## src/rtl/usb_pkg.sv

```systemverilog
// Shared constants and FSM encoding for the USB FIFO link (read and write paths).
`timescale 1ns/1ps
package usb_pkg;

  localparam int unsigned ByteWidth      = 8;
  localparam int unsigned DefFifoDepth   = 16;
  localparam int unsigned DefSetupCycles = 2;
  localparam int unsigned DefPulseCycles = 4;
  localparam int unsigned DefHoldCycles  = 2;
  localparam int unsigned DefTxeHoldoff  = 4;

  typedef enum logic [2:0] {
    StIdle,
    StReq,
    StSetup,
    StStrobe,
    StHold,
    StWait
  } usb_state_e;

  function automatic int unsigned max_u(input int unsigned a, input int unsigned b);
    return (a > b) ? a : b;
  endfunction

endpackage

```

## src/rtl/usb_tx_writer_if.sv

```systemverilog
// Producer stream, USB chip status and shared-bus signals of the transmit writer.
`timescale 1ns/1ps
interface usb_tx_writer_if
  import usb_pkg::*;
#(
  parameter int unsigned FIFO_DEPTH = DefFifoDepth
);
  logic [ByteWidth-1:0]          tx_data;
  logic                          tx_valid;
  logic                          tx_ready;
  logic                          txe_n_raw;
  logic                          bus_req;
  logic                          bus_gnt;
  logic [ByteWidth-1:0]          data_out;
  logic                          data_oe;
  logic                          wr_n;
  logic [$clog2(FIFO_DEPTH):0]   fifo_count;

  // Environment side: producers, USB chip and the read path's arbiter.
  modport master (
    output tx_data, tx_valid, txe_n_raw, bus_gnt,
    input  tx_ready, bus_req, data_out, data_oe, wr_n, fifo_count
  );

  // Writer side.
  modport slave (
    input  tx_data, tx_valid, txe_n_raw, bus_gnt,
    output tx_ready, bus_req, data_out, data_oe, wr_n, fifo_count
  );
endinterface

```

## src/rtl/sync_fifo.sv

```systemverilog
// Synchronous FIFO with extra-bit wrapping pointers; occupancy is the pointer difference.
`timescale 1ns/1ps
module sync_fifo #(
  parameter int unsigned Width = 8,
  parameter int unsigned Depth = 16
) (
  input  logic                     clk,
  input  logic                     reset,
  input  logic [Width-1:0]         wdata_i,
  input  logic                     push_i,
  input  logic                     pop_i,
  output logic [Width-1:0]         rdata_o,
  output logic [$clog2(Depth):0]   count_o,
  output logic                     full_o,
  output logic                     empty_o
);
  localparam int unsigned AddrW = $clog2(Depth);

  logic [Width-1:0] mem_q [Depth];
  logic [AddrW:0]   wr_ptr_q, rd_ptr_q;

  always_ff @(posedge clk) begin
    if (reset) begin
      wr_ptr_q <= '0;
      rd_ptr_q <= '0;
    end else begin
      if (push_i) wr_ptr_q <= wr_ptr_q + (AddrW + 1)'(1);
      if (pop_i)  rd_ptr_q <= rd_ptr_q + (AddrW + 1)'(1);
    end
  end

  always_ff @(posedge clk) begin
    if (push_i) mem_q[wr_ptr_q[AddrW-1:0]] <= wdata_i;
  end

  always_comb begin
    rdata_o = mem_q[rd_ptr_q[AddrW-1:0]];
    count_o = wr_ptr_q - rd_ptr_q;
    full_o  = (count_o == (AddrW + 1)'(Depth));
    empty_o = (count_o == '0);
  end

endmodule

```

## src/rtl/usb_tx_writer.sv

```systemverilog
// FT245-style USB transmit path: buffers bytes and strobes them onto the shared bus
// under a request/grant handshake with the read path.
`timescale 1ns/1ps
module usb_tx_writer
  import usb_pkg::*;
#(
  parameter int unsigned FIFO_DEPTH   = DefFifoDepth,
  parameter int unsigned SETUP_CYCLES = DefSetupCycles,
  parameter int unsigned PULSE_CYCLES = DefPulseCycles,
  parameter int unsigned HOLD_CYCLES  = DefHoldCycles,
  parameter int unsigned TXE_HOLDOFF  = DefTxeHoldoff
) (
  input logic              clk,
  input logic              reset,
  usb_tx_writer_if.slave   tx_if
);
  localparam int unsigned CntMax = max_u(max_u(SETUP_CYCLES, PULSE_CYCLES),
                                         max_u(HOLD_CYCLES, TXE_HOLDOFF));
  localparam int unsigned CntW   = $clog2(CntMax + 1);
  localparam int unsigned CountW = $clog2(FIFO_DEPTH) + 1;

  usb_state_e            state_q, state_d;
  logic [CntW-1:0]       cnt_q, cnt_d;
  logic                  bus_req_q, bus_req_d;
  logic [ByteWidth-1:0]  data_out_q, data_out_d;
  logic                  data_oe_q, data_oe_d;
  logic                  wr_n_q, wr_n_d;
  logic                  txe_meta_q, txe_n_s_q;

  logic                  fifo_push, fifo_pop, fifo_full, fifo_empty;
  logic [ByteWidth-1:0]  fifo_rdata;
  logic [CountW-1:0]     fifo_count;

  assign fifo_push = tx_if.tx_valid && !fifo_full;

  sync_fifo #(
    .Width (ByteWidth),
    .Depth (FIFO_DEPTH)
  ) u_fifo (
    .clk     (clk),
    .reset   (reset),
    .wdata_i (tx_if.tx_data),
    .push_i  (fifo_push),
    .pop_i   (fifo_pop),
    .rdata_o (fifo_rdata),
    .count_o (fifo_count),
    .full_o  (fifo_full),
    .empty_o (fifo_empty)
  );

  // Reset to "chip not ready" so nothing is requested before the first real sample.
  always_ff @(posedge clk) begin
    if (reset) begin
      txe_meta_q <= 1'b1;
      txe_n_s_q  <= 1'b1;
    end else begin
      txe_meta_q <= tx_if.txe_n_raw;
      txe_n_s_q  <= txe_meta_q;
    end
  end

  always_comb begin
    state_d    = state_q;
    cnt_d      = cnt_q;
    bus_req_d  = bus_req_q;
    data_out_d = data_out_q;
    data_oe_d  = data_oe_q;
    wr_n_d     = wr_n_q;
    fifo_pop   = 1'b0;

    case (state_q)
      StIdle: begin
        if (!fifo_empty && !txe_n_s_q) begin
          state_d   = StReq;
          bus_req_d = 1'b1;
        end
      end
      StReq: begin
        if (txe_n_s_q) begin
          state_d   = StIdle;
          bus_req_d = 1'b0;
        end else if (tx_if.bus_gnt) begin
          state_d    = StSetup;
          data_out_d = fifo_rdata;
          data_oe_d  = 1'b1;
          fifo_pop   = 1'b1;
          cnt_d      = CntW'(SETUP_CYCLES - 1);
        end
      end
      StSetup: begin
        if (cnt_q == '0) begin
          state_d = StStrobe;
          wr_n_d  = 1'b0;
          cnt_d   = CntW'(PULSE_CYCLES - 1);
        end else begin
          cnt_d = cnt_q - CntW'(1);
        end
      end
      StStrobe: begin
        if (cnt_q == '0) begin
          state_d = StHold;
          wr_n_d  = 1'b1;
          cnt_d   = CntW'(HOLD_CYCLES - 1);
        end else begin
          cnt_d = cnt_q - CntW'(1);
        end
      end
      StHold: begin
        if (cnt_q == '0) begin
          state_d   = StWait;
          data_oe_d = 1'b0;
          cnt_d     = CntW'(TXE_HOLDOFF - 1);
        end else begin
          cnt_d = cnt_q - CntW'(1);
        end
      end
      StWait: begin
        // txe_n from the chip is unreliable right after a strobe, so only look at the end.
        if (cnt_q == '0) begin
          if (!fifo_empty && !txe_n_s_q) begin
            state_d    = StSetup;
            data_out_d = fifo_rdata;
            data_oe_d  = 1'b1;
            fifo_pop   = 1'b1;
            cnt_d      = CntW'(SETUP_CYCLES - 1);
          end else begin
            state_d   = StIdle;
            bus_req_d = 1'b0;
          end
        end else begin
          cnt_d = cnt_q - CntW'(1);
        end
      end
      default: begin
        state_d   = StIdle;
        bus_req_d = 1'b0;
        data_oe_d = 1'b0;
        wr_n_d    = 1'b1;
      end
    endcase
  end

  always_ff @(posedge clk) begin
    if (reset) begin
      state_q    <= StIdle;
      cnt_q      <= '0;
      bus_req_q  <= 1'b0;
      data_out_q <= '0;
      data_oe_q  <= 1'b0;
      wr_n_q     <= 1'b1;
    end else begin
      state_q    <= state_d;
      cnt_q      <= cnt_d;
      bus_req_q  <= bus_req_d;
      data_out_q <= data_out_d;
      data_oe_q  <= data_oe_d;
      wr_n_q     <= wr_n_d;
    end
  end

  assign tx_if.tx_ready   = !fifo_full;
  assign tx_if.bus_req    = bus_req_q;
  assign tx_if.data_out   = data_out_q;
  assign tx_if.data_oe    = data_oe_q;
  assign tx_if.wr_n       = wr_n_q;
  assign tx_if.fifo_count = fifo_count;

endmodule

```

## src/flat_wrapper.sv

```systemverilog
// flat-port wrapper written by rule: the top's interface ports become plain ports
module usb_tx_writer_flat import usb_pkg::*;
#(
  parameter int unsigned FIFO_DEPTH   = DefFifoDepth,
  parameter int unsigned SETUP_CYCLES = DefSetupCycles,
  parameter int unsigned PULSE_CYCLES = DefPulseCycles,
  parameter int unsigned HOLD_CYCLES  = DefHoldCycles,
  parameter int unsigned TXE_HOLDOFF  = DefTxeHoldoff
)
  (clk, reset, tx_if_tx_data, tx_if_tx_valid, tx_if_txe_n_raw, tx_if_bus_gnt, tx_if_tx_ready, tx_if_bus_req, tx_if_data_out, tx_if_data_oe, tx_if_wr_n, tx_if_fifo_count);
  usb_tx_writer_if #(.FIFO_DEPTH(FIFO_DEPTH)) tx_if_i ();
  input logic clk;
  input logic reset;
  input wire logic [$bits(tx_if_i.tx_data)-1:0] tx_if_tx_data;
  input wire logic [$bits(tx_if_i.tx_valid)-1:0] tx_if_tx_valid;
  input wire logic [$bits(tx_if_i.txe_n_raw)-1:0] tx_if_txe_n_raw;
  input wire logic [$bits(tx_if_i.bus_gnt)-1:0] tx_if_bus_gnt;
  output wire logic [$bits(tx_if_i.tx_ready)-1:0] tx_if_tx_ready;
  output wire logic [$bits(tx_if_i.bus_req)-1:0] tx_if_bus_req;
  output wire logic [$bits(tx_if_i.data_out)-1:0] tx_if_data_out;
  output wire logic [$bits(tx_if_i.data_oe)-1:0] tx_if_data_oe;
  output wire logic [$bits(tx_if_i.wr_n)-1:0] tx_if_wr_n;
  output wire logic [$bits(tx_if_i.fifo_count)-1:0] tx_if_fifo_count;
  assign tx_if_i.tx_data = tx_if_tx_data;
  assign tx_if_i.tx_valid = tx_if_tx_valid;
  assign tx_if_i.txe_n_raw = tx_if_txe_n_raw;
  assign tx_if_i.bus_gnt = tx_if_bus_gnt;
  assign tx_if_tx_ready = tx_if_i.tx_ready;
  assign tx_if_bus_req = tx_if_i.bus_req;
  assign tx_if_data_out = tx_if_i.data_out;
  assign tx_if_data_oe = tx_if_i.data_oe;
  assign tx_if_wr_n = tx_if_i.wr_n;
  assign tx_if_fifo_count = tx_if_i.fifo_count;
  usb_tx_writer #(.FIFO_DEPTH(FIFO_DEPTH), .SETUP_CYCLES(SETUP_CYCLES), .PULSE_CYCLES(PULSE_CYCLES), .HOLD_CYCLES(HOLD_CYCLES), .TXE_HOLDOFF(TXE_HOLDOFF)) u_core (.clk(clk), .reset(reset), .tx_if(tx_if_i));
endmodule
```

## config.mk

```make
export PLATFORM = ihp-sg13g2
export DESIGN_NAME = usb_tx_writer_flat
export DESIGN_NICKNAME = d
export VERILOG_FILES = /design/src/rtl/usb_pkg.sv /design/src/rtl/usb_tx_writer_if.sv /design/src/rtl/sync_fifo.sv /design/src/rtl/usb_tx_writer.sv /design/src/flat_wrapper.sv
export SDC_FILE = /design/constraint.sdc
export NUM_CORES = 1
export LEC_CHECK = 0
export ABC_AREA = 0
export BUFFER_PORTS_ARGS = -buffer_cell sg13g2_buf_2
export CAP_MARGIN = 40
export CORE_ASPECT_RATIO = 0.7
export CORE_MARGIN = 20
export CORE_UTILIZATION = 60
export CTS_BUF_LIST = sg13g2_buf_4
export DETAILED_ROUTE_END_ITERATION = 8
export PLACE_DENSITY = 0.82
export RECOVER_POWER = 50
export SLEW_MARGIN = 20
export SYNTH_ARGS = -nofsm -noshare
export SYNTH_HDL_FRONTEND = slang
export SYNTH_SLANG_ARGS = --single-unit
```

## constraint.sdc

```tcl
create_clock -name clk -period 3.1 [get_ports clk]
set_input_delay 0.31 -clock clk [delete_from_list [all_inputs] [get_ports clk]]
set_output_delay 0.31 -clock clk [all_outputs]
set_load 0.05 [all_outputs]
```

**Word level (Yosys, flattened, before mapping)**

Memories as Yosys holds them, arrays and structs flattened. A register that Yosys moved wholly into a read port is not among the register bits.
Index checks and enable logic that the tools add are counted.
W data, S select, Z words.

- Bits in writable memories: 128
- Memories kept: 1
- Output and inout port bits: 17
- Word-level logic and storage cells: 97
- Flip-flop bits (word level): 29
- Bits of input ports: 13

Memories:

| memory | words | width | rd ports | clocked after Yosys merged registers in | write ports | line | text |
|---|---|---|---|---|---|---|---|
| u_core.u_fifo.mem_q | 16 | 8 | 1 | 1 | 1 | sync_fifo.sv:19 | `logic [Width-1:0] mem_q [Depth];` |

- $add $sub $neg: 4
- Mux-type cells: 41
- Bitwise operators: 3
- Reductions and logical operators: 20
- Equal/unequal tests: 18

Operator list:

| kind | number |
|---|---|
| $mux W3 | 12 |
| $mux W8 | 4 |
| $pmux W3 S6 | 1 |
| $pmux W8 S2 | 1 |
| $mux W1 | 15 |
| $ne A2 B1 Y1 const B | 7 |
| $pmux W3 S4 | 1 |
| $reduce_and A6 Y1 | 2 |
| $add A5 B1 Y5 const B | 2 |
| $reduce_and A5 Y1 | 2 |
| $mux W4 | 2 |
| $pmux W1 S4 | 2 |
| $eq A3 B2 Y1 const B | 2 |
| $eq A3 B3 Y1 const B | 2 |
| $logic_not A3 Y1 | 2 |
| $ne A2 B2 Y1 const B | 3 |
| $reduce_or A3 Y1 | 2 |
| $eq A5 B5 Y1 const B | 1 |
| $logic_not A5 Y1 | 1 |
| $sub A5 B5 Y5 | 1 |
| $reduce_and A4 Y1 | 1 |
| $reduce_bool A4 Y1 | 1 |
| $reduce_or A4 Y1 | 1 |
| $eq A3 B1 Y1 const B | 1 |
| 12 further kinds | 17 |

**Longest topological paths before layout**

Gate-level depths: netlist (run 1).

- Depth in word-level cells: 9
- Mapped depth: 12
- Depth with buffers taken out: 8

**Hierarchy**

From an unflattened synthesis (run 1), not the netlist that was laid out.

- Cell total of the unflattened synthesis: 573
- Area total of the unflattened synthesis: 14377.3 um^2

Modules (own cells, without submodules):

| module | seq. area each (um^2) | cells each | instances | area each (um^2) |
|---|---|---|---|---|
| sync_fifo | 6956.4 | 452 | 1 | 12352.4 |
| usb_tx_writer | 930.8 | 121 | 1 | 2024.8 |

**Worst setup path before layout (run 1)**

OpenSTA, ideal clock, no wires.

- Path type: register to register
- From: register u_core.u_fifo.rd_ptr_q[1]
- To: memory u_core.u_fifo.mem_q[0][2]
- Required time: 2.978 ns
- Library setup time: 0.122 ns
- Clock period less this slack: 1.649 ns
- Setup slack: 1.451 ns
- Arrival: 1.527 ns
- Cell stages (with the launch flop): 13
- Cell sequence: dfrbpq_1 -> buf_16 -> nor2b_1 -> a221oi_1 -> buf_4 -> or4_2 -> a21o_1 -> a21oi_2 -> inv_8 -> buf_16 -> nand4_1 -> buf_8 -> mux2_1

- Longest elaborated chain between the ends: 6

RTL lines:

| element | line | text |
|---|---|---|
| start, declared | sync_fifo.sv:20 | `logic [AddrW:0] wr_ptr_q, rd_ptr_q;` |
| start signal, assigned | sync_fifo.sv:28 | `if (pop_i) rd_ptr_q <= rd_ptr_q + (AddrW + 1)'(1);` |
| $sub A5 B5 Y5 | sync_fifo.sv:38 | `count_o = wr_ptr_q - rd_ptr_q;` |
| $eq A5 B5 Y1 | sync_fifo.sv:39 | `full_o = (count_o == (AddrW + 1)'(Depth));` |
| $logic_not A1 Y1 | n/a |  |
| via tx_if_tx_ready | flat_wrapper.sv:18 | `output wire logic [$bits(tx_if_i.tx_ready)-1:0] tx_if_tx_ready;` |
| $logic_and A1 B1 Y1 | usb_tx_writer.sv:34 | `assign fifo_push = tx_if.tx_valid && !fifo_full;` |
| $mux W1 | sync_fifo.sv:33 | `if (push_i) mem_q[wr_ptr_q[AddrW-1:0]] <= wdata_i;` |
| $mux W1 (not written as such) | sync_fifo.sv:33 |  |
| end, declared | sync_fifo.sv:19 |  |

The timed path passes the listed nets, and every way through them passes these cells.

**Worst setup path after layout (run 1)**

- From: register u_core.u_fifo.rd_ptr_q[1]
- To: memory u_core.u_fifo.mem_q[12][6]

- Longest elaborated chain between the ends: 6

RTL lines:

| element | line |
|---|---|
| $sub A5 B5 Y5 | sync_fifo.sv:38 |
| $eq A5 B5 Y1 | sync_fifo.sv:39 |
| $logic_not A1 Y1 | usb_tx_writer.sv:34 |
| $logic_and A1 B1 Y1 | usb_tx_writer.sv:34 |
| $mux W1 | sync_fifo.sv:33 |
| $mux W1 (not written as such) | sync_fifo.sv:33 |

No other way between the ends.

==> flow_summary.json, run 1 <==
{
  "status": "finished with violations",
  "violations": "max-fanout violations",
  "arrival_ns": 2.89,
  "viasPerCell": 6.048,
  "finalCoreUtilization_pct": 69.38,
  "stdcell_count": 809,
  "drc": 0,
  "postSynthAreaPerCell_sq_um": 24.96,
  "hp-class": "in -> reg",
  "ir_worst_vdd_v": 0.002498,
  "netlist_area_sq_um": 14730,
  "p_int_uw": 3691,
  "vias": 4893,
  "final_net_count": 823,
  "cp-start-kind": "register",
  "rows": 33,
  "root_buffer": "buf_4",
  "cts_tree": "built",
  "drv_fanout": 1,
  "drv_cap": 0,
  "chipHeight_microns": 171.1,
  "postCtsSetupRepairBufs": 0,
  "relSlewSlack_pct": 62.54,
  "worst-setup-path-type": "reg -> reg",
  "detail-route-antenna-nets": 0,
  "grt_pass1_wl_mm": 37.74,
  "diodes": 0,
  "required_ns": 3.36,
  "grt_pass1_vias": 5228,
  "drive_gt1_share_pct": 8.529,
  "p_comb_share_pct": 5.8,
  "pwr-share-seq_pct": 69.4,
  "grtUsageTotal_pct": 8.541,
  "synth_seq_cells": 161,
  "clkTransAtPathRegs_ns": 0.04,
  "syn_to_final_growth_pct": 9.720,
  "dieWidth_microns": 227.3,
  "first_pass_iters": 4,
  "grt_max_degree": 17,
  "synth-main-ff-cell": "dfrbpq_1",
  "clkSinkCount": 161,
  "min_period_ns": 2.637,
  "yosysWarnings": 1,
  "globalRouteOverflowTotal": 0,
  "finalCritPeriodShare_pct": 85.06,
  "cts_resized": 0,
  "start_util_pct": 63.23,
  "antenna_found_initial": 0,
  "yosys.cell_types.count": 40,
  "hpwl_mm": 17.73,
  "end_kind": "register",
  "drv_slew": 0,
  "critPathMaxFanout": 8,
  "ctsHoldBuffers": 0,
  "wl_per_cell_microns": 30.09,
  "drt_iter0_drc": 279,
  "setup_violations": 0,
  "timing.clock.skew_ns": 0.01173,
  "p_sw_uw": 660.5,
  "seq_area_frac_synth_pct": 53.55,
  "clk_latency_ns": 0.39,
  "cts_max_path_buffers": 3,
  "n_tap_cell": 0,
  "hold_viol_final": 0,
  "cts-buffers-inserted": 49,
  "sw_frac_of_total_pct": 15.18,
  "p_per_area_nw_per_um2": 269.3,
  "worst_slew_pin_slew_ns": 0.9392,
  "hold_slack_ns": 0.09512,
  "worst_slack_ns": 0.4631,
  "syn_inst": 590,
  "dp_cells": 759,
  "numPortBuffers": 29,
  "rsz0062_at_grt": "false",
  "dieArea_sq_um": 38880,
  "core-area_sq_um": 23290,
  "gp_congestion": 0.4639,
  "reg2regPathDepth": 9,
  "whs_path_depth": 2,
  "cts_max_level": 5,
  "p_clk_share_pct": 24.8,
  "fin_tns_setup_ns": 0,
  "max_freq_mhz": 379.2,
  "num_io_pins": 30,
  "pre_cts_slack_ns": 0.6460,
  "p_leak_uw": 0.5343,
  "routed_wl_mm": 24.34
}
per-layer routing:
| metal | track usage (%) | vias up | wire length (microns) | part of all wire [%] |
|---|---|---|---|---|
| Metal5 | 0 | - | 11 | 0.045 |
| Metal3 | 14.33 | 69 | 11580 | 48 |
| Metal2 | 20.56 | 2257 | 12530 | 51 |
| Metal4 | 0 | 2 | 223 | 0.92 |
| Metal1 | - | 2565 | - | - |
power groups by stage:
stage               registers, uW  clock network (uW)  logic [uW]
floorplan                    3030                   0         217
global placement             3050                   0         238
detailed placement           3050                   0         246
CTS                          3020                1090         248
global route                 3030                1170         276
finish                       3020                1080         251
cells in the mapped netlist, types with 4 or more instances:
library cell	instances	area, sq um
nand4_1	10	108.9
buf_1	20	145.2
nor3_1	5	45.36
or2_1	7	63.50
inv_1	16	87.09
and2_1	8	72.58
mux2_1	141	2558
buf_4	17	246.8
nor2_1	17	123.4
and4_2	4	65.32
mux4_1	40	1524
buf_2	5	45.36
xnor2_1	6	87.09
nand3_1	11	99.79
a21o_1	6	76.20
a21oi_1	13	117.9
o21ai_1	19	172.4
nor2b_1	23	208.7
dfrbpq_1	161	7887
nand2_1	11	79.83
buf_8	18	424.6
worst paths after layout:
path,slack [ns],to,startpoint
max,0.46,u_core.u_fifo.mem_q[12][6],u_core.u_fifo.rd_ptr_q[1]
min,0.1,u_core.txe_meta_q,tx_if_txe_n_raw
max reg2reg,0.46,u_core.u_fifo.mem_q[12][6],u_core.u_fifo.rd_ptr_q[1]
min reg2reg,0.29,u_core.txe_n_s_q,u_core.txe_meta_q
through the flow:
step / instance area [sq um] / total power [uW]
after floorplan: 15890 / 3252
after global placement: 15500 / 3286
after detailed placement: 15500 / 3300
after CTS: 16210 / 4356
after global routing: 16160 / 4468
final: 16160 / 4352
final cells by class:
class	count	area, sq um
multi-input cells	348	5735
flip-flops and latches	161	7887
fillers	1014	7132
clock buffers	49	711.2
repair buffers	72	546.1
inverters	17	105.2
tie cells	161	1168
clock inverters	1	5.443
cell families after synthesis:
logic type	after synthesis	share of synthesized area (%)
XOR/XNOR	8	0.7885
buffers and inverters	80	7.281
AO/OA/AOI/OAI	45	3.104
multiplexers	182	27.86
other	1	0.04928
AND/OR/NAND/NOR	113	7.367
flip-flops	161	53.55
layout by cell type (no fill, tap or decap), drive strengths merged:
cell type    n
mux4        40
nand2       11
a221oi       3
and2         8
a22oi        3
xnor2        6
xor2         2
and4         4
dfrbpq     161
nor4         2
nand3       11
o21ai       19
a21oi       14
a21o         6
or2          8
and3         1
mux2       142
or4          3
or3          1
buf        121
nor3         6
nand3b       1
tiehi      161
nor2        17
nor2b       25
nand2b       5
nand4       10
inv         18
registers in the layout, indices dropped and copies added (netlist names), named ones only:
| register | count |
|---|---|
| u_core.tx_if.wr_n | 1 |
| u_core.u_fifo.wr_ptr_q | 5 |
| u_core.tx_if.data_oe | 1 |
| u_core.u_fifo.mem_q | 128 |
| u_core.txe_n_s_q | 1 |
| u_core.txe_meta_q | 1 |
| u_core.state_q | 3 |
| u_core.tx_if.data_out | 8 |
| u_core.u_fifo.rd_ptr_q | 5 |
| u_core.tx_if.bus_req | 1 |
| u_core.cnt_q | 3 |
critical path, stage by stage (launching register included):
cell and delay, ns:
dfrbpq_1 0.24, nand2b_2 0.14, a221oi_1 0.30, o21ai_1 0.25, nand2b_2 0.07, a21oi_1 0.26
inv_8 0.06, buf_1 0.15, nand4_1 0.74, mux2_1 0.29
Power figures use the tool's default switching activity.
==> run 2, diff against run 1 <==
--- a/config.mk
+++ b/config.mk
@@ -13,8 +13,10 @@
 export CORE_UTILIZATION = 60
 export CTS_BUF_LIST = sg13g2_buf_4
 export DETAILED_ROUTE_END_ITERATION = 8
+export MAX_ROUTING_LAYER = Metal4
 export PLACE_DENSITY = 0.82
 export RECOVER_POWER = 50
+export REMOVE_ABC_BUFFERS = 1
 export SLEW_MARGIN = 20
 export SYNTH_ARGS = -nofsm -noshare
 export SYNTH_HDL_FRONTEND = slang
==> run 2 against run 1 <==
  * The flow still finishes with violations (max-fanout violations)
  * Cell count up 0.25%
  * First-iteration DRC count down 25%
  * Critical path depth unchanged
  * Utilization up 0.055 points
  * Register-to-register slack better by 0.06 ns
  * Global-route usage up 3.5 points
  * Die area unchanged
  * Largest power group unchanged
==> flow_summary.json, run 2 (synthesis gave the netlist of run 1 again) <==
{
  "drive_gt1_share_pct": 8.508,
  "wl_metal3_mm": 11.94,
  "setup_violations": 0,
  "drv_cap": 0,
  "chipHeight_microns": 171.1,
  "num_io_pins": 30,
  "critPathMaxFanout": 8,
  "postCtsSetupRepairBufs": 0,
  "drv_fanout": 1,
  "grt_pass1_vias": 5443,
  "antenna_found_initial": 0,
  "crit_path_top_delay_cell": "nand4_1",
  "clkTransAtPathRegs_ns": 0.04,
  "hp-class": "in -> reg",
  "dieWidth_microns": 227.3,
  "max_freq_mhz": 388.1,
  "arrival_ns": 2.84,
  "violations": "max-fanout violations",
  "clkSinkCount": 161,
  "p_per_area_nw_per_um2": 269.8,
  "rsz0062_at_grt": "false",
  "min_period_ns": 2.577,
  "viasPerCell": 6.120,
  "timing.clock.skew_ns": 0.01443,
  "dieArea_sq_um": 38880,
  "reg2reg_from": "u_core.u_fifo.wr_ptr_q[2]",
  "first_pass_iters": 4,
  "p_total_uw": 4364,
  "rrSetupSlack_ns": 0.52,
  "final_net_count": 825,
  "status": "finished with violations",
  "gp_congestion": 0.5865,
  "cp-start-kind": "register",
  "drt_iter0_drc": 208,
  "max_stage_delay_ns": 0.70,
  "grtUsageTotal_pct": 12.03,
  "rows": 33,
  "n_tap_cell": 0,
  "drc": 0,
  "worstReg2RegEnd": "u_core.u_fifo.mem_q[12][3]",
  "crit_cells": 9,
  "root_buffer": "buf_4",
  "ctsHoldBuffers": 0,
  "finalCritPeriodShare_pct": 83.13,
  "drv_slew": 0,
  "path_cells": "inv_1, a221oi_1, o21ai_1, nand2b_2, a21oi_1, inv_8, buf_1, nand4_1, mux2_1",
  "core-area_sq_um": 23290,
  "clk_latency_ns": 0.39,
  "cts-buffers-inserted": 49,
  "p_leak_uw": 0.5337,
  "fin_tns_setup_ns": 0,
  "worst-setup-path-type": "reg -> reg",
  "end_kind": "register",
  "final_cell_mix": "dfrbpq_1, tiehi, mux2_1, buf_1, buf_4",
  "hpwl_mm": 18.56,
  "cts_tree": "built",
  "worst_slew_pin_slew_ns": 0.8188,
  "startpoint": "u_core.u_fifo.wr_ptr_q[2]",
  "crit_buf_inv": 3,
  "cts_resized": 0,
  "cp-endpoint": "u_core.u_fifo.mem_q[12][3]",
  "wl_metal2_mm": 11.89,
  "globalRouteOverflowTotal": 0,
  "required_ns": 3.36,
  "diodes": 0,
  "hold_slack_ns": 0.09423,
  "grt_max_degree": 17,
  "reg2regPathDepth": 9,
  "hold_viol_final": 0,
  "detail-route-antenna-nets": 0,
  "cts_max_level": 5,
  "syn_to_final_growth_pct": 9.806,
  "vias": 4963,
  "grt_pass1_wl_mm": 38.48,
  "numPortBuffers": 29,
  "cts_max_path_buffers": 3,
  "start_util_pct": 63.23,
  "largest_reg_flops": 128,
  "ir_worst_vdd_v": 0.003069,
  "wl_metal4_microns": 603,
  "critical-path-top-delay-family": "compound AO/OA/AOI/OAI gates",
  "relSlewSlack_pct": 67.34,
  "routed_wl_mm": 24.43,
  "wl_per_cell_microns": 30.12
}
## run 2: cell types whose count changed in the layout (fill, tap and decap cells not counted), sizes merged
cell,before,now
buf,121,123
## run 2: final cells by class
| cell class | count | area [sq um] |
|---|---|---|
| tie cells | 161 | 1168 |
| flip-flops and latches | 161 | 7887 |
| clock buffers | 49 | 711.2 |
| repair buffers | 74 | 562.5 |
| inverters | 17 | 105.2 |
| fillers | 1027 | 7120 |
| multi-input cells | 348 | 5732 |
| clock inverters | 1 | 5.443 |
## run 2: worst min path at each step
stage,from,end,slack [ns],cells after the start
after CTS,tx_if_txe_n_raw,u_core.txe_meta_q,0.08,2
after global placement,u_core.txe_meta_q,u_core.txe_n_s_q,0.27,1
after global routing,tx_if_txe_n_raw,u_core.txe_meta_q,0.06,2
after floorplan,u_core.txe_meta_q,u_core.txe_n_s_q,0.27,1
after detailed placement,u_core.txe_meta_q,u_core.txe_n_s_q,0.27,1
final,tx_if_txe_n_raw,u_core.txe_meta_q,0.09,2
## run 2: metal layers
layer / track usage [%] / part of all wire [%]
Metal5: - / 0
Metal4: 0.08094 / 2.5
Metal3: 14.96 / 49
Metal2: 20.15 / 49
## run 2: through the flow
step	instances	worst slack (ns)	instance area [sq um]	utilization, %
final	811	0.5230	16170	69.43
after detailed placement	761	0.7090	15510	66.60
after global routing	811	0.3356	16170	69.43
after CTS	811	0.6869	16230	69.67
after floorplan	687	1.008	14920	-
after global placement	761	0.8286	15510	66.60
## run 2: power breakdown
part           internal [uW]  switching (uW)
clock network            578             509
registers               2970            48.7
logic                    140             114
## run 2: worst reg2reg max path, stage by stage, from the launching register on
cell and delay, ns:
dfrbpq_1 0.27, inv_1 0.08, a221oi_1 0.32, o21ai_1 0.24, nand2b_2 0.08, a21oi_1 0.27
inv_8 0.07, buf_1 0.16, nand4_1 0.70, mux2_1 0.27
==> run 3, diff against run 2 <==
--- a/config.mk
+++ b/config.mk
@@ -5,7 +5,7 @@
 export SDC_FILE = /design/constraint.sdc
 export NUM_CORES = 1
 export LEC_CHECK = 0
-export ABC_AREA = 0
+export ABC_AREA = 1
 export BUFFER_PORTS_ARGS = -buffer_cell sg13g2_buf_2
 export CAP_MARGIN = 40
 export CORE_ASPECT_RATIO = 0.7
==> constraint.sdc (replaced) <==
create_clock -name clk -period 2.65 [get_ports clk]
set_input_delay 0.265 -clock clk [delete_from_list [all_inputs] [get_ports clk]]
set_output_delay 0.265 -clock clk [all_outputs]
set_load 0.05 [all_outputs]
==> run 3 against run 2 <==
  * The run still ends with max-fanout violations unresolved
  * Global-route usage is 0.94 points higher
  * Clock skew is 0.0016 ns lower
  * Clock power is 17% higher
  * Count of clock-buffer cells in the layout stayed put
  * Register-to-register slack worse by 0.02 ns
  * Hold slack worse by 0.053 ns
  * Die area is 1.2% lower
  * Flip-flop and latch count stayed put
  * Fmax is 20% higher
  * Non-clock buffer count is 39 higher
==> flow_summary.json, run 3 <==
{
  "status": "finished with violations",
  "violations": "max-fanout violations",
  "hold_viol_final": 0,
  "max_freq_mhz": 465.0,
  "cp_common_cell": "nand2_1",
  "synth_area_leaders": "dfrbpq_1, o21ai_1, nand2_1",
  "start_util_pct": 62.78,
  "use_metal4_pct": 0.2210,
  "final_cell_mix": "nand2_1, o21ai_1, dfrbpq_1, tiehi, buf_1",
  "viasPerCell": 5.572,
  "seq_area_frac_synth_pct": 54.36,
  "drv_slew": 0,
  "dieWidth_microns": 225.9,
  "num_io_pins": 30,
  "pre_cts_slack_ns": 0.7529,
  "end_kind": "register",
  "metal3_usage_pct": 16.09,
  "clkSinkCount": 161,
  "hold_slack_ns": 0.04106,
  "antenna_found_initial": 0,
  "required_ns": 2.90,
  "yosysWarnings": 1,
  "worst_slack_ns": 0.4996,
  "timing.clock.skew_ns": 0.01279,
  "routed_wl_mm": 26.68,
  "ir_worst_vdd_v": 0.004977,
  "synth_most_common_cell": "nand2_1",
  "path_cells": "inv_1, nor2_1, inv_1, nand2_2, nand3_1, nand2_1, nand2_1, nand2_1, inv_1, nand2_2, nand2_1, nor3_1, nand2_2, buf_1, buf_1, o21ai_1",
  "diodes": 0,
  "syn_to_final_growth_pct": 14.04,
  "p_per_area_nw_per_um2": 318.4,
  "n_tap_cell": 0,
  "hp-class": "in -> reg",
  "first_pass_iters": 5,
  "p_sw_uw": 918.1,
  "synth-main-ff-cell": "dfrbpq_1",
  "largest_reg_flops": 128,
  "grtUsageTotal_pct": 12.97,
  "drt_iter0_drc": 310,
  "ctsHoldBuffers": 0,
  "stdcell_count": 1186,
  "gp_congestion": 0.5789,
  "critical-path-top-delay-family": "simple AND/OR/NAND/NOR gates",
  "setup_violations": 0,
  "rows": 33,
  "fill_cells": 1100,
  "core-area_sq_um": 23110,
  "p_comb_share_pct": 7.3,
  "p_leak_uw": 0.4828,
  "detail-route-antenna-nets": 0,
  "crit_buf_inv": 5,
  "cts-buffers-inserted": 49,
  "grt_pass1_wl_mm": 42.62,
  "final_net_count": 1200,
  "numPortBuffers": 29,
  "synth_top_area_cell": "dfrbpq_1",
  "synth_common_cells": "nand2_1, o21ai_1, dfrbpq_1",
  "grt_max_degree": 17,
  "relSlewSlack_pct": 84.29,
  "cts_resized": 0,
  "clkTransAtPathRegs_ns": 0.04,
  "max_stage_delay_ns": 0.37,
  "drv_cap": 0,
  "layout_commonest_cell": "nand2_1",
  "postSynthAreaPerCell_sq_um": 15.77,
  "yosys.cell_types.count": 31,
  "cp-start-kind": "register",
  "synth_top_area_share_pct": 54.36,
  "drv_fanout": 1,
  "worst-setup-path-type": "reg -> reg",
  "cts_max_path_buffers": 3,
  "chipHeight_microns": 170.1,
  "cts_tree": "built",
  "cts_max_level": 5,
  "drive_gt1_share_pct": 6.745,
  "dieArea_sq_um": 38420,
  "synth_seq_cells": 161,
  "worst_slew_pin_slew_ns": 0.3938,
  "top_usage_layer": "Metal2",
  "min_period_ns": 2.150,
  "clk_latency_ns": 0.39,
  "critPathMaxFanout": 8,
  "grt_util_metal2_pct": 21.64,
  "globalRouteOverflowTotal": 0,
  "netlist_area_sq_um": 14510,
  "p_int_uw": 4350,
  "sw_frac_of_total_pct": 17.42,
  "wl_per_cell_microns": 22.50,
  "finalCritPeriodShare_pct": 81.15,
  "pwr-share-seq_pct": 68.4,
  "postCtsSetupRepairBufs": 0,
  "p_clk_share_pct": 24.3,
  "hpwl_mm": 20.71,
  "syn_inst": 920,
  "rsz0062_at_grt": "false",
  "fin_tns_setup_ns": 0,
  "root_buffer": "buf_4",
  "grt_pass1_vias": 6791,
  "vias": 6608,
  "crit_path_top_delay_cell": "nor3_1",
  "dp_cells": 1136,
  "arrival_ns": 2.40,
  "drc": 0
}
==> run 3: cell types whose count changed in the layout (fill, tap and decap cells not counted), moves of 41 or more <==
cell     before  now
o21ai_1      19  181
nand2_1      11  199
mux2_1      142    9
buf_1        60  101
inv_1        17   72
a21oi_1      14   64
==> run 3: cells by family after synthesis <==
kind of cell           synth area share [%]
flip-flops                            54.36
AO/OA/AOI/OAI                         16.69
other                               0.05002
multiplexers                          1.125
XOR/XNOR                              1.000
AND/OR/NAND/NOR                       19.63
buffers and inverters                 7.140
==> run 3: power groups by stage <==
| stage | Sequential (uW) | Combinational [uW] | Clock, uW |
|---|---|---|---|
| final | 3610 | 385 | 1280 |
| after global routing | 3610 | 430 | 1390 |
| after CTS | 3610 | 381 | 1270 |
| after detailed placement | 3640 | 378 | 0 |
| after global placement | 3640 | 366 | 0 |
| after floorplan | 3630 | 261 | 0 |
==> run 3: area by class of cell <==
class	instances	area (sq um)	area share (%)
flip-flops and latches	161	7887	47.66
multi-input cells	628	5521	33.37
tie cells	161	1168	7.061
repair buffers	113	841.9	5.088
clock buffers	49	711.2	4.298
inverters	73	411.9	2.489
clock inverters	1	5.443	0.03289
==> run 3: path summary, 6_finish.rpt <==
| kind | startpoint | slack, ns | depth (start not counted) | end |
|---|---|---|---|---|
| setup / recovery | u_core.u_fifo.wr_ptr_q[2] | 0.50 | 16 | u_core.u_fifo.mem_q[1][7] |
| hold reg to reg | u_core.txe_meta_q | 0.27 | 1 | u_core.txe_n_s_q |
| hold / removal | tx_if_txe_n_raw | 0.04 | 2 | u_core.txe_meta_q |
| setup reg to reg | u_core.u_fifo.wr_ptr_q[2] | 0.50 | 16 | u_core.u_fifo.mem_q[1][7] |
==> run 3: per-stage QoR <==
| stage | area (sq um) | power, uW | utilization, % |
|---|---|---|---|
| after global routing | 16550 | 5430 | 71.60 |
| after floorplan | 15050 | 3890 | - |
| final | 16550 | 5269 | 71.60 |
| after global placement | 15930 | 4005 | 68.90 |
| after CTS | 16640 | 5260 | 72.01 |
| after detailed placement | 15930 | 4021 | 68.90 |
==> run 3: worst reg2reg max path, stage delays in order, from the launching register on <==
cell      delay [ns]
dfrbpq_1        0.22
inv_1           0.11
nor2_1          0.08
inv_1           0.05
nand2_2         0.05
nand3_1         0.09
nand2_1         0.05
nand2_1         0.05
nand2_1         0.05
inv_1           0.05
nand2_2         0.03
nand2_1         0.17
nor3_1          0.37
nand2_2         0.16
buf_1           0.19
buf_1           0.18
o21ai_1         0.11
==> run 3: per-layer routing <==
layer	share of wire (%)	routed length [microns]
Metal2	49	13200
Metal5	0	0
Metal3	48	12810
Metal4	2.5	672
